`src/rtl/instr_fetch_unit.sv`:
```
// -----------------------------------------------------------------------------
// instr_fetch_unit
//   Consumer side of the program-counter interface. Samples pc_in, fetches the
//   instruction word over a req/ack memory handshake, and hands it (with its
//   address) to the decoder over a valid/ready handshake. Pulses inc_pc when
//   the decoder accepts a word. A flush drops the current or in-flight
//   instruction; a memory timeout parks the unit in a sticky error state.
//
// Ports
//   clk         in   clock, rising edge
//   rstn        in   asynchronous reset, active HIGH (1 = reset)
//   enable      in   permits starting a new fetch from IDLE
//   flush       in   PC reload this cycle; drop current/in-flight instruction
//   pc_in       in   current program counter
//   inc_pc      out  advance PC at this edge (combinational)
//   imem_req    out  memory read request
//   imem_addr   out  memory read address, stable while imem_req=1
//   imem_ack    in   memory response pulse
//   imem_rdata  in   memory read data, valid with imem_ack
//   ir_valid    out  ir_out/ir_pc hold a valid instruction
//   ir_ready    in   decoder ready
//   ir_out      out  instruction register
//   ir_pc       out  address the instruction was fetched from
//   fetch_err   out  sticky memory-timeout flag
// -----------------------------------------------------------------------------
module instr_fetch_unit #(
  parameter int unsigned ADDR_W      = 16,
  parameter int unsigned INSTR_W     = 32,
  parameter int unsigned TIMEOUT_CYC = 64
) (
  input  logic               clk,
  input  logic               rstn,
  input  logic               enable,
  input  logic               flush,
  input  logic [ADDR_W-1:0]  pc_in,
  output logic               inc_pc,
  output logic               imem_req,
  output logic [ADDR_W-1:0]  imem_addr,
  input  logic               imem_ack,
  input  logic [INSTR_W-1:0] imem_rdata,
  output logic               ir_valid,
  input  logic               ir_ready,
  output logic [INSTR_W-1:0] ir_out,
  output logic [ADDR_W-1:0]  ir_pc,
  output logic               fetch_err
);

  localparam int unsigned CNT_W = (TIMEOUT_CYC > 2) ? $clog2(TIMEOUT_CYC) : 1;
  localparam logic [CNT_W-1:0] TMO_LAST = CNT_W'(TIMEOUT_CYC - 1);

  typedef enum logic [2:0] {
    IDLE,
    REQ,
    DISCARD,
    VALID,
    ERR
  } state_e;

  state_e             state_q, state_d;
  logic               imem_req_q, imem_req_d;
  logic [ADDR_W-1:0]  imem_addr_q, imem_addr_d;
  logic               ir_valid_q, ir_valid_d;
  logic [INSTR_W-1:0] ir_out_q, ir_out_d;
  logic [ADDR_W-1:0]  ir_pc_q, ir_pc_d;
  logic               fetch_err_q, fetch_err_d;
  logic [CNT_W-1:0]   tmo_cnt_q, tmo_cnt_d;
  logic [CNT_W-1:0]   tmo_cnt_inc;

  assign tmo_cnt_inc = tmo_cnt_q + CNT_W'(1);

  always_comb begin
    state_d     = state_q;
    imem_req_d  = imem_req_q;
    imem_addr_d = imem_addr_q;
    ir_valid_d  = ir_valid_q;
    ir_out_d    = ir_out_q;
    ir_pc_d     = ir_pc_q;
    fetch_err_d = fetch_err_q;
    tmo_cnt_d   = tmo_cnt_q;

    unique case (state_q)
      IDLE: begin
        if (enable && !flush) begin
          state_d     = REQ;
          imem_req_d  = 1'b1;
          imem_addr_d = pc_in;
          tmo_cnt_d   = '0;
        end
      end
      REQ: begin
        if (imem_ack) begin
          imem_req_d = 1'b0;
          if (!flush) begin
            state_d    = VALID;
            ir_out_d   = imem_rdata;
            ir_pc_d    = imem_addr_q;
            ir_valid_d = 1'b1;
          end else begin
            state_d = IDLE;
          end
        end else if (tmo_cnt_inc == TMO_LAST) begin
          // Timeout takes priority over a simultaneous flush.
          state_d     = ERR;
          imem_req_d  = 1'b0;
          fetch_err_d = 1'b1;
        end else begin
          tmo_cnt_d = tmo_cnt_inc;
          // Request cannot be withdrawn; wait out the ack and drop it.
          if (flush) state_d = DISCARD;
        end
      end
      DISCARD: begin
        if (imem_ack) begin
          imem_req_d = 1'b0;
          state_d    = IDLE;
        end else if (tmo_cnt_inc == TMO_LAST) begin
          state_d     = ERR;
          imem_req_d  = 1'b0;
          fetch_err_d = 1'b1;
        end else begin
          tmo_cnt_d = tmo_cnt_inc;
        end
      end
      VALID: begin
        // Either a handshake or a flush retires the word; only the
        // handshake (without flush) advances the PC via inc_pc.
        if (flush || ir_ready) begin
          ir_valid_d = 1'b0;
          state_d    = IDLE;
        end
      end
      ERR: begin
      end
      default: begin
        state_d = IDLE;
      end
    endcase
  end

  always_ff @(posedge clk or posedge rstn) begin
    if (rstn) begin
      state_q     <= IDLE;
      imem_req_q  <= 1'b0;
      imem_addr_q <= '0;
      ir_valid_q  <= 1'b0;
      ir_out_q    <= '0;
      ir_pc_q     <= '0;
      fetch_err_q <= 1'b0;
      tmo_cnt_q   <= '0;
    end else begin
      state_q     <= state_d;
      imem_req_q  <= imem_req_d;
      imem_addr_q <= imem_addr_d;
      ir_valid_q  <= ir_valid_d;
      ir_out_q    <= ir_out_d;
      ir_pc_q     <= ir_pc_d;
      fetch_err_q <= fetch_err_d;
      tmo_cnt_q   <= tmo_cnt_d;
    end
  end

  assign inc_pc    = ir_valid_q & ir_ready & ~flush;
  assign imem_req  = imem_req_q;
  assign imem_addr = imem_addr_q;
  assign ir_valid  = ir_valid_q;
  assign ir_out    = ir_out_q;
  assign ir_pc     = ir_pc_q;
  assign fetch_err = fetch_err_q;

endmodule

```
`config.mk`:
```
export PLATFORM = asap7
export DESIGN_NAME = instr_fetch_unit
export DESIGN_NICKNAME = d
export VERILOG_FILES = /design/src/rtl/instr_fetch_unit.sv
export SDC_FILE = /design/constraint.sdc
export NUM_CORES = 1
export LEC_CHECK = 0
export ABC_AREA = 1
export BUFFER_PORTS_ARGS = -buffer_cell BUFx2_ASAP7_75t_R
export CAP_MARGIN = 20
export CORE_UTILIZATION = 47
export CORNER = BC
export CTS_CLUSTER_SIZE = 10
export DETAILED_ROUTE_END_ITERATION = 7
export PLACE_DENSITY_LB_ADDON = 0.05
export SYNTH_ARGS = -nofsm -noshare
export SYNTH_HDL_FRONTEND = slang
export SYNTH_SLANG_ARGS = --single-unit
export TNS_END_PERCENT = 1
```
`constraint.sdc`:
```
# times in ps, capacitances in fF
create_clock -name clk -period 210 [get_ports clk]
set_input_delay 42 -clock clk [delete_from_list [all_inputs] [get_ports clk]]
set_output_delay 42 -clock clk [all_outputs]
set_load 5 [all_outputs]
```
; Word-level counts from Yosys, hierarchy flattened
; Cells that the tools add are included.
[word_totals]
ff_bits = 76
out_inout_bits = 68
in_bits = 54
[classes]
n_mux = 21
n_eq_ne = 14
bitwise = 5
n_addsub = 1
reduce_logical = 14
[op_table]
columns = cell, count
row1 = $mux W3, 7
row2 = $mux W6, 3
row3 = $pmux W3 S5, 1
row4 = $ne A2 B2 Y1 const B, 6
row5 = $pmux W6 S2, 1
row6 = $reduce_and A3 Y1, 3
row7 = $reduce_and A4 Y1, 2
row8 = $add A6 B1 Y6 const B, 1
row9 = $eq A3 B2 Y1 const B, 2
row10 = $eq A6 B6 Y1 const B, 1
row11 = $mux W1, 6
row12 = $reduce_and A5 Y1, 1
row13 = $ne A4 B4 Y1 const B, 1
row14 = $pmux W1 S2, 2
row15 = $reduce_bool A2 Y1, 2
row16 = $eq A3 B1 Y1 const B, 1
row17 = $eq A3 B3 Y1 const B, 1
row18 = $logic_not A3 Y1, 1
row19 = $ne A3 B1 Y1 const B, 1
row20 = $ne A3 B3 Y1 const B, 1
row21 = $not A1 Y1, 3
row22 = $and A1 B1 Y1, 2
row23 = $mux W2, 1
row24 = $reduce_and A2 Y1, 1
row25 = other kinds (4), 4

; Logic depth before layout (Yosys ltp)
; Gate-level depths: netlist of run 1.
[logic_depth]
word_depth = 5
mapped_depth = 9
ltp_nobuf = 8

; Worst setup path after synthesis of run 1
; Ideal clock, no wire load.
[synth_timing]
kind = register to register
startpoint = register state_q[0]
endpoint = register ir_out_q[0], in the netlist ir_out[0]
n_path_buf = 2
stages_incl_launch_ff = 8
arrival_ps = 166.6
required_ps = 195.4
slack_ps = 28.8
setup_time_ps = 14.6
path_cell_list = DFFASRHQNx1 INVx2 NAND2x1 OR4x1 BUFx6f BUFx3 NAND2x1 OA21x2
[synth_between]
elab_chain_cells = 2
[synth_lines]
columns = element, line_no
row1 = "start, declared", 59  ; state_e state_q, state_d;
row2 = "start signal, assigned", 151  ; state_q <= state_d;
row3 = $eq A3 B1 Y1, 81  ; unique case (state_q)
row4 = $reduce_and A3 Y1 (no line), -
row5 = "end signal, assigned", 155  ; ir_out_q <= ir_out_d;
row6 = "end, declared", 63  ; logic [INSTR_W-1:0] ir_out_q, ir_out_d;
; No other way between the ends.
; A chain may end at the register's enable or synchronous reset.

; Worst setup path after layout of run 1
[layout_timing]
startpoint = register state_q[2]
endpoint = register tmo_cnt_q[3]
[layout_between]
elab_chain_cells = 4
word_cells_on_any_way = 10
[layout_lines]
columns = element, line_no
row1 = $eq A3 B2 Y1 or $eq A3 B1 Y1 (tied branches), 81
row2 = $reduce_or A2 Y1 (no line), -
row3 = $ne A2 B2 Y1 (no line) or $reduce_bool A2 Y1 (tied branches), -
row4 = $reduce_and A4 Y1 (no line), -
row5 = "end signal, assigned", 158  ; tmo_cnt_q <= tmo_cnt_d;
row6 = "end, declared", 66  ; logic [CNT_W-1:0] tmo_cnt_q, tmo_cnt_d;
; Several ways; a longest one is shown, not always the timed one.

==> results of run 1 <==
## registers in the layout, summed over array words and instances, names as in the netlist
name       cells
state_q        3
tmo_cnt_q      6
imem_addr     16
imem_req       1
ir_out        32
ir_valid       1
fetch_err      1
ir_pc         16
## worst min path at each step
| stage | startpoint | endpoint | slack [ps] | cells after the start |
|---|---|---|---|---|
| CTS | imem_rdata[30] | ir_out[30] | 6 | 2 |
| detailed placement | fetch_err | fetch_err | 38 | 1 |
| global route | imem_rdata[24] | ir_out[24] | 4 | 2 |
| floorplan | fetch_err | fetch_err | 36 | 1 |
| global placement | fetch_err | fetch_err | 37 | 1 |
| finish | imem_rdata[7] | ir_out[7] | 7 | 2 |
## metrics by stage
step	total power [mW]	utilization	worst slack, ps	instance area, sq um	std cells
finish	3.05	0.621	11.0	69.9	668
global route	3.16	0.621	5.42	69.9	668
floorplan	2.31	-	28.8	57.7	458
detailed placement	2.67	0.604	16.1	68.0	653
global placement	2.66	0.604	19.0	68.0	653
CTS	3.07	0.621	12.8	69.9	668
## worst reg2reg max path: stages, from the launching register on
cell	delay, ps
DFFASRHQNx1	65
NAND2x2	28
NOR2x2	12
AO21x2	24
AOI21x1	33
INVx2	14
OAI21x1	10
## placed cells by master, fill, tap and decap left out, drive strengths merged
cell	instances
AND2	3
AND3	18
AO21	36
AOI21	4
AOI22	1
BUF	147
DFFASRHQN	76
INV	89
NAND2	54
NAND3	4
NOR2	28
NOR3	1
OA21	35
OAI21	13
OR3	1
OR4	2
TIEHI	76
XNOR2	1
XOR2	1
## metal layers
layer,vias to the layer above,GRT usage,share of wire
M7,-,0,0
M5,0,0.0409,0.065
M4,83,0.0250,0.086
M1,1494,-,-
M2,2052,0.175,0.36
M3,221,0.165,0.48
M6,0,0,0
## cells by family after synthesis
family | share of synthesized area
compound gates | 0.163
xor+xnor | 0.00590
buf+inv | 0.113
flops | 0.530
other cells | 0.000804
simple gates | 0.188
## synth_stat cells
cell type,number,area share
AND2x2,3,0.0048
AND3x1,18,0.029
AO21x1,35,0.056
AO21x2,1,0.0019
AOI21x1,4,0.0086
AOI22x1,1,0.0027
BUFx12f,2,0.0097
BUFx2,3,0.0040
BUFx3,5,0.0080
BUFx6f,7,0.019
DFFASRHQNx1,76,0.53
INVx1,80,0.064
INVx2,6,0.0064
INVx3,1,0.0013
NAND2x1,53,0.085
NAND2x2,1,0.0027
NAND3x1,4,0.012
NOR2x1,27,0.043
NOR2x2,1,0.0027
NOR3x1,1,0.0029
OA21x2,35,0.066
OAI21x1,13,0.028
OR3x1,1,0.0016
OR4x1,2,0.0038
TIEHIx1,1,0.00080
XNOR2x2,1,0.0029
XOR2x2,1,0.0029
## layout make-up
class	instances	area, sq um	share of cell area
sequential	76	28.8	0.412
tie	76	3.32	0.0476
tap	78	2.27	0.0326
timing repair buffer	134	10.2	0.146
multi-input combinational	202	19.4	0.278
inverter	87	3.94	0.0563
clock buffer	13	1.74	0.0248
clock inverter	2	0.175	0.00250
## power by group through the flow
stage                     Combinational [mW]  Clock [mW]  Sequential [mW]
after floorplan                         1.22           0             1.09
after global placement                  1.57           0             1.09
after detailed placement                1.57           0             1.10
after CTS                               1.58       0.408             1.08
after global routing                    1.63       0.425             1.10
final                                   1.57       0.404             1.08
==> metrics.md, run 1 <==
| Metric | Value |
|---|---|
| Leakage | `32.3 nW` |
| Reg clk slew, reported paths | `19 ps` |
| Reg2reg end | `tmo_cnt_q[3]` |
| Die area | `163 sq um` |
| First-pass GRT wire length | `1740 um` |
| Max clock buf depth | `2` |
| Setup Fix Bufs, Post-CTS | `0` |
| Endpoints failing setup | `0` |
| Number of max-cap violations | `0` |
| Congestion Overflow GR | `0` |
| Slew @ Worst Pin | `90.6 ps` |
| DRC | `0` |
| Unrepaired setup endpoints after global routing | `no` |
| GPL Wtd Cong | `0.518` |
| GRT Resource Usage Total | `0.0821` |
| I/O Pins | `122` |
| Die X | `12.8 um` |
| Quantity of I/O buffers inserted on ports | `121` |
| FF-to-FF setup slack | `11 ps` |
| CP cell instances | `NAND2x2, NOR2x2, AO21x2, AOI21x1, INVx2, OAI21x1` |
| Initial drt markers | `108` |
| Fillcell total | `663` |
| Clock power frac | `0.132` |
| CTS root buffer | `BUFx4` |
| Status | `complete, no violations` |
| Count of final hold-check violations | `0` |
| Largest net degree at the start of global routing | `31` |
| Slew margin rel. | `0.717` |
| Initial core utilization | `0.483` |
| Critical Path Source | `state_q[2]` |
| Total CTS buffers | `9` |
| Die Y | `12.8 um` |
| Fin Setup TNS | `0 ps` |
| H-tree depth reported by CTS | `3` |
| DRT Wirelength | `1070 um` |
| Clock sinks | `76` |
| Cells after Synth | `383` |
| WL M2 | `390 um` |
| Switching Share | `0.426` |
| Critical R2R Launch | `state_q[2]` |
| Register area share after synthesis | `0.530` |
| Yosys cell types | `27` |
| Core Region | `113 sq um` |
| Routed Antenna Nets | `0` |
| M4 wire length | `92 um` |
| Seq pwr share | `0.354` |
| CP Max Fanout | `8` |
| Buf+Inv Stages, Crit Path | `1` |
| CTS tree | `done` |
| Worst hold margin | `6.82 ps` |
| Post-DP HPWL | `819 um` |
| Top delay family on crit path | `compound AO/OA/AOI/OAI gates` |
| FMAX | `5020 MHz` |
| Vias per cell | `5.76` |
| Min Clock Period, post-route | `199 ps` |
| Yosys warning count | `1` |
| M3 WL | `518 um` |
| FP Rows | `39` |
| Delay of the slowest critical-path stage | `65 ps` |
| Part of the cycle the worst path needs | `0.948` |
| Layout area overhead | `28.5%` |
| Req. time, crit path | `242 ps` |
| Worst-Skew Late Latency | `47 ps` |
| Post_cts resized | `0` |
| Via count | `3850` |
| CP max stage cell | `DFFASRHQNx1` |
| Peak VDD IR | `0.0179 V` |
| Setup crit end | `tmo_cnt_q[3]` |
| Fraction of layout cells with a size suffix above 1 | `0.341` |
| Mapped Avg Cell Area | `0.142 sq um` |
| Final clock skew | `3.00 ps` |
| Sw Pwr | `1.30 mW` |
| Register bit total from synthesis | `76` |
| Reg2reg path depth | `6` |
| Comb pwr share | `0.513` |
| TritonRoute pass-1 iters | `4` |
| Final nets | `640` |
| CP endpoint kind | `flip-flop` |
| Crit Path Class | `reg2reg` |
| Vias in the first global route | `3763` |
| Pint | `1.75 mW` |
| N_diodes | `0` |
| Critical Path Stages | `6` |
| Power Density | `43700 mW/mm^2` |
| Crit path DAT | `231 ps` |
| Hold Buf Count CTS | `0` |
| Pins over their slew limit | `0` |
| HP Class | `in2reg` |
| Synthesized area | `54.4 sq um` |
| Routed len/inst | `1.60 um` |
| Worst setup SP type | `flip-flop` |
(Power assumes the default switching activity.)
==> run 2: changes to the inputs <==
--- a/config.mk
+++ b/config.mk
@@ -8,7 +8,7 @@
 export ABC_AREA = 1
 export BUFFER_PORTS_ARGS = -buffer_cell BUFx2_ASAP7_75t_R
 export CAP_MARGIN = 20
-export CORE_UTILIZATION = 47
+export CORE_UTILIZATION = 53
 export CORNER = BC
 export CTS_CLUSTER_SIZE = 10
 export DETAILED_ROUTE_END_ITERATION = 7
==> metrics.md, run 2 (synthesis gave the netlist of run 1 again) <==
| Metric | Value |
|---|---|
| Initial core utilization | `0.539 (+0.0561)` |
| Post-DP HPWL | `776 um (-5.3%)` |
| CP cell instances | `NAND2x2, NOR2x2, AO21x2, AOI21x1, OA21x2` |
| Layout area overhead | `27.1%` |
| GRT Resource Usage Total | `0.0882 (+0.00613)` |
| Buf+Inv Stages, Crit Path | `0 (-1)` |
| Max reg flops | `32 (unchanged)` |
| Die area | `147 sq um (-9.6%)` |
| Peak VDD IR | `0.0159 V (-11%)` |
| Vias per cell | `5.77 (+0.11%)` |
| Delay of the slowest critical-path stage | `67 ps (+2 ps)` |
| Part of the cycle the worst path needs | `0.968 (+0.0200)` |
| Hold Buf Count CTS | `0 (unchanged)` |
| DRT Wirelength | `1030 um (-4.4%)` |
| Fillcell total | `574 (-13%)` |
| Hold path depth | `2 (unchanged)` |
| Via count | `3814 (-0.94%)` |
| FMAX | `4920 MHz (-2.1%)` |
| Most frequent cells in the layout | `BUFx2 (132), INVx1 (79), DFFASRHQNx1 (76), TIEHIx1 (76), NAND2x1 (53)` |
| CP max stage cell | `DFFASRHQNx1` |
| Post_cts resized | `0 (unchanged)` |
| Number of max-cap violations | `0 (unchanged)` |
| Slew margin rel. | `0.605 (-0.112)` |
| Max clock buf depth | `2 (unchanged)` |
| Die Y | `12.1 um (-4.9%)` |
| Clock sinks | `76 (unchanged)` |
| Vias in the first global route | `3631 (-3.5%)` |
| Routed len/inst | `1.55 um (-3.4%)` |
| Worst-Skew Late Latency | `46 ps (about the same)` |
| Final clock skew | `4.17 ps (+1.16 ps)` |
| Final nets | `637 (-0.47%)` |
| Worst setup SP type | `flip-flop` |
| Endpoints failing setup | `0 (unchanged)` |
| Grt M2 use | `0.199 (+0.0248)` |
| Req. time, crit path | `242 ps (about the same)` |
| Crit Path Class | `reg2reg` |
| First-pass GRT wire length | `1700 um (-2.5%)` |
| Total CTS buffers | `9 (unchanged)` |
| Cell Count, Final, Fillers Out | `661 (-1.0%)` |
| H-tree depth reported by CTS | `3 (unchanged)` |
| Reg clk slew, reported paths | `26 ps (+8 ps)` |
| Hold Crit Start | `imem_rdata[1]` |
| FP Rows | `37 (-5.1%)` |
| Critical R2R Launch | `state_q[2]` |
| GPL Wtd Cong | `0.521 (+0.56%)` |
| M3 Use GR | `0.169 (+0.00420)` |
| Initial drt markers | `80 (-26%)` |
| WL M2 | `378 um (-3.1%)` |
| CTS root buffer | `BUFx2` |
| Commonest non-fill, non-tap cell in the layout | `BUFx2` |
| Post-placement cell count | `646 (-1.1%)` |
| I/O Pins | `122 (unchanged)` |
| Status | `complete, no violations` |
| Leakage | `31.7 nW (-1.8%)` |
| Min Clock Period, post-route | `203 ps (+4.20 ps)` |
| Routed Antenna Nets | `0 (unchanged)` |
| Pins over their slew limit | `0 (unchanged)` |
| Core Region | `101 sq um (-10%)` |
| M4 wire length | `110 um (+20%)` |
| GRT busiest layer | `M2` |
| Final Core Density | `0.685 (+0.0648)` |
| TritonRoute pass-1 iters | `3 (-1)` |
| DRC | `0 (unchanged)` |
| Congestion Overflow GR | `0 (unchanged)` |
| CTS tree | `done` |
| CP endpoint kind | `flip-flop` |
| Die X | `12.1 um (-4.9%)` |
| Setup Fix Bufs, Post-CTS | `0 (unchanged)` |
| Unrepaired setup endpoints after global routing | `no` |
| Crit path DAT | `236 ps (+4 ps)` |
| M3 WL | `472 um (-8.9%)` |
| CP Max Fanout | `8 (unchanged)` |
| Power Density | `43200 mW/mm^2 (-1.2%)` |
| HP Class | `in2reg` |
| M4 Use GR | `0.0322 (+0.00723)` |
| Fin Setup TNS | `0 ps (unchanged)` |
| Critical Path Stages | `5 (-1)` |
| Count of final hold-check violations | `0 (unchanged)` |
| Fraction of layout cells with a size suffix above 1 | `0.337 (-0.00337)` |
| N_diodes | `0 (unchanged)` |
| Top delay family on crit path | `compound AO/OA/AOI/OAI gates` |
| Critical Path Source | `state_q[2]` |
| Reg2reg path depth | `5 (-1)` |
| Largest net degree at the start of global routing | `77 (+150%)` |
| Quantity of I/O buffers inserted on ports | `121 (unchanged)` |
| Slew @ Worst Pin | `126 ps (+35.7 ps)` |
[run 2: final timing paths]
kind | endpoint | slack (ps)
max in group asynchronous | tmo_cnt_q[1] | 155
min | ir_out[1] | 7
min in group asynchronous | ir_out[28] | 10
max | tmo_cnt_q[0] | 7
min reg2reg | fetch_err | 38
max reg2reg | tmo_cnt_q[0] | 7
[run 2: stage by stage]
step	hold slack, ps	cell area [sq um]	setup slack [ps]	total power [mW]
after floorplan	36.0	57.7	28.8	2.31
after detailed placement	37.5	67.5	12.6	2.66
after global routing	2.61	69.1	0.787	3.09
after global placement	37.2	67.5	15.9	2.64
after CTS	5.85	69.1	6.77	3.00
final	7.26	69.1	6.77	2.98
[run 2: cell type report]
type                       instances  area [sq um]  share of cell area
timing repair buffer             131          9.87               0.143
multi-input combinational        202          19.4               0.281
tap                               74          2.16              0.0312
clock buffer                      15          1.62              0.0234
tie                               76          3.32              0.0481
sequential                        76          28.8               0.417
inverter                          87          3.94              0.0569
[run 2: where the power goes]
| group | switching, mW | leakage [nW] | internal, mW |
|---|---|---|---|
| Clock | 0.177 | 1.24 | 0.176 |
| Sequential | 0.177 | 8.87 | 0.903 |
| Combinational | 0.927 | 21.6 | 0.625 |
| Total | 1.28 | 31.7 | 1.70 |
[run 2: layer usage]
| layer | vias up | part of all wire |
|---|---|---|
| M2 | 2015 | 0.37 |
| M7 | - | 0 |
| M3 | 230 | 0.46 |
| M6 | 0 | 0 |
| M1 | 1488 | - |
| M4 | 81 | 0.11 |
| M5 | 0 | 0.062 |
==> run 3: changes to the inputs <==
--- a/config.mk
+++ b/config.mk
@@ -6,7 +6,7 @@
 export NUM_CORES = 1
 export LEC_CHECK = 0
 export ABC_AREA = 1
-export BUFFER_PORTS_ARGS = -buffer_cell BUFx2_ASAP7_75t_R
+export BUFFER_PORTS_ARGS = -buffer_cell BUFx4_ASAP7_75t_R
 export CAP_MARGIN = 20
 export CORE_UTILIZATION = 53
 export CORNER = BC
==> constraint.sdc (replaced) <==
# times in ps, capacitances in fF
create_clock -name clk -period 210 [get_ports clk]
set_input_delay 42 -clock clk [delete_from_list [all_inputs] [get_ports clk]]
set_output_delay 42 -clock clk [all_outputs]
set_load 2 [all_outputs]
==> metrics.md, run 3 (synthesis gave the netlist of run 1 again) <==
| Metric | Value |
|---|---|
| Fin Setup TNS | `0 ps (unchanged)` |
| Min Clock Period, post-route | `199 ps (-4.71 ps)` |
| Hold Buf Count CTS | `0 (unchanged)` |
| Commonest non-fill, non-tap cell in the layout | `BUFx4` |
| Congestion Overflow GR | `0 (unchanged)` |
| Vias per cell | `5.84 (+1.3%)` |
| Final clock skew | `4.28 ps (+0.118 ps)` |
| Final nets | `640 (+0.47%)` |
| Slew @ Worst Pin | `81.3 ps (-45.0 ps)` |
| First-pass GRT wire length | `1720 um (+1.4%)` |
| Clock power frac | `0.129 (+0.011)` |
| CTS tree | `done` |
| Hold path depth | `2 (unchanged)` |
| Largest net degree at the start of global routing | `35 (-55%)` |
| CP Max Fanout | `21 (+13)` |
| Number of max-cap violations | `0 (unchanged)` |
| Crit Path Class | `reg2reg` |
| CP endpoint kind | `flip-flop` |
| Initial drt markers | `65 (-19%)` |
| Clock sinks | `76 (unchanged)` |
| N_diodes | `0 (unchanged)` |
| Endpoints failing setup | `0 (unchanged)` |
| Vias in the first global route | `3731 (+2.8%)` |
| TritonRoute pass-1 iters | `4 (+1)` |
| Critical Path Source | `state_q[2]` |
| Initial core utilization | `0.539 (unchanged)` |
| Grt M2 use | `0.197 (-0.00200)` |
| Switching Share | `0.355 (-0.0741)` |
| Seq pwr share | `0.368 (+0.006)` |
| Max reg flops | `32 (unchanged)` |
| GRT Resource Usage Total | `0.0898 (+0.00157)` |
| Reg clk slew, reported paths | `27 ps (about the same)` |
| DRT Wirelength | `1050 um (+2.7%)` |
| Count of final hold-check violations | `0 (unchanged)` |
| Crit path DAT | `232 ps (-4 ps)` |
| Worst setup SP type | `flip-flop` |
| Routed len/inst | `1.58 um (+2.1%)` |
| Post_cts resized | `0 (unchanged)` |
| GRT busiest layer | `M2` |
| Routed Antenna Nets | `0 (unchanged)` |
| Via count | `3886 (+1.9%)` |
| Part of the cycle the worst path needs | `0.945 (-0.0224)` |
| Total CTS buffers | `9 (unchanged)` |
| Pint | `1.89 mW (+11%)` |
| M3 Use GR | `0.178 (+0.00865)` |
| Slew margin rel. | `0.746 (+0.141)` |
| Core Region | `101 sq um (unchanged)` |
| Dpl ws | `12.2 ps (-0.457 ps)` |
| HP Class | `in2reg` |
| Worst hold margin | `12.2 ps (+4.98 ps)` |
| H-tree depth reported by CTS | `3 (unchanged)` |
| Die Y | `12.1 um (unchanged)` |
| FMAX | `5040 MHz (+2.4%)` |
| Unrepaired setup endpoints after global routing | `no` |
| Power Density | `40000 mW/mm^2 (-7.3%)` |
| Quantity of I/O buffers inserted on ports | `121 (unchanged)` |
| FP Rows | `37 (unchanged)` |
| Reg2reg path depth | `5 (unchanged)` |
| Worst-Skew Late Latency | `47 ps (about the same)` |
| Most frequent cells in the layout | `BUFx4 (121), INVx1 (79), DFFASRHQNx1 (76), TIEHIx1 (76), NAND2x1 (53)` |
| Leakage | `36.3 nW (+15%)` |
| Comb pwr share | `0.504 (-0.016)` |
| M4 Use GR | `0.0288 (-0.00349)` |
| DRC | `0 (unchanged)` |
| Status | `complete, no violations` |
| Die X | `12.1 um (unchanged)` |
| Req. time, crit path | `243 ps (about the same)` |
| Final setup margin | `11.5 ps (+4.71 ps)` |
| Critical R2R Launch | `state_q[2]` |
| Fraction of layout cells with a size suffix above 1 | `0.342 (+0.00449)` |
| Post-DP HPWL | `824 um (+6.2%)` |
| Sw Pwr | `1.04 mW (-19%)` |
| Setup Fix Bufs, Post-CTS | `0 (unchanged)` |
| CTS root buffer | `BUFx2` |
| I/O Pins | `122 (unchanged)` |
| Pins over their slew limit | `0 (unchanged)` |
| Die area | `147 sq um (unchanged)` |
| Hold Crit Start | `imem_rdata[30]` |
| Layout area overhead | `34.5%` |
| Max clock buf depth | `2 (unchanged)` |
| Peak VDD IR | `0.0144 V (-9.5%)` |
| GPL Wtd Cong | `0.513 (-1.6%)` |
-- run 3: path summary, 6_finish.rpt --
kind	end	slack [ps]
min reg2reg	fetch_err	39
max in group asynchronous	imem_addr[2]	133
max	ir_out[13]	11
min in group asynchronous	ir_out[27]	13
max reg2reg	ir_out[13]	11
min	ir_out[30]	12
-- run 3: critical path: stages, from the launching register on --
cell	delay (ps)
DFFASRHQNx1	67
NAND2x1	12
OR4x2	37
BUFx3	31
NAND2x1	14
OA21x2	17
-- run 3: stage by stage --
stage | cells | util | area (sq um) | power (mW)
CTS | 665 | 0.725 | 73.2 | 2.95
global placement | 649 | 0.707 | 71.4 | 2.56
floorplan | 458 | - | 57.7 | 2.05
global route | 665 | 0.725 | 73.2 | 3.03
finish | 665 | 0.725 | 73.2 | 2.93
detailed placement | 649 | 0.707 | 71.4 | 2.58
-- run 3: area by class of cell --
type,instances,area (sq um)
clock inverters,2,0.146
inverters,87,3.94
flip-flops and latches,76,28.8
fillers,584,27.7
clock buffers,14,1.65
tie cells,76,3.32
multi-input cells,202,19.4
well taps,74,2.16
repair buffers,134,13.7
-- run 3: power groups by stage --
stage                     Clock (mW)  Combinational [mW]  Sequential [mW]
after global placement             0                1.47             1.09
after global routing           0.396                1.55             1.09
final                          0.377                1.47             1.08
after floorplan                    0               0.960             1.09
after detailed placement           0                1.48             1.10
after CTS                      0.380                1.49             1.08
-- run 3: routing by layer --
metal  share of wire  routed length (um)
M2              0.35                 370
M3              0.48                 509
M4              0.10                 109
M5             0.060                  63
M6                 0                   0
M7                 0                   0
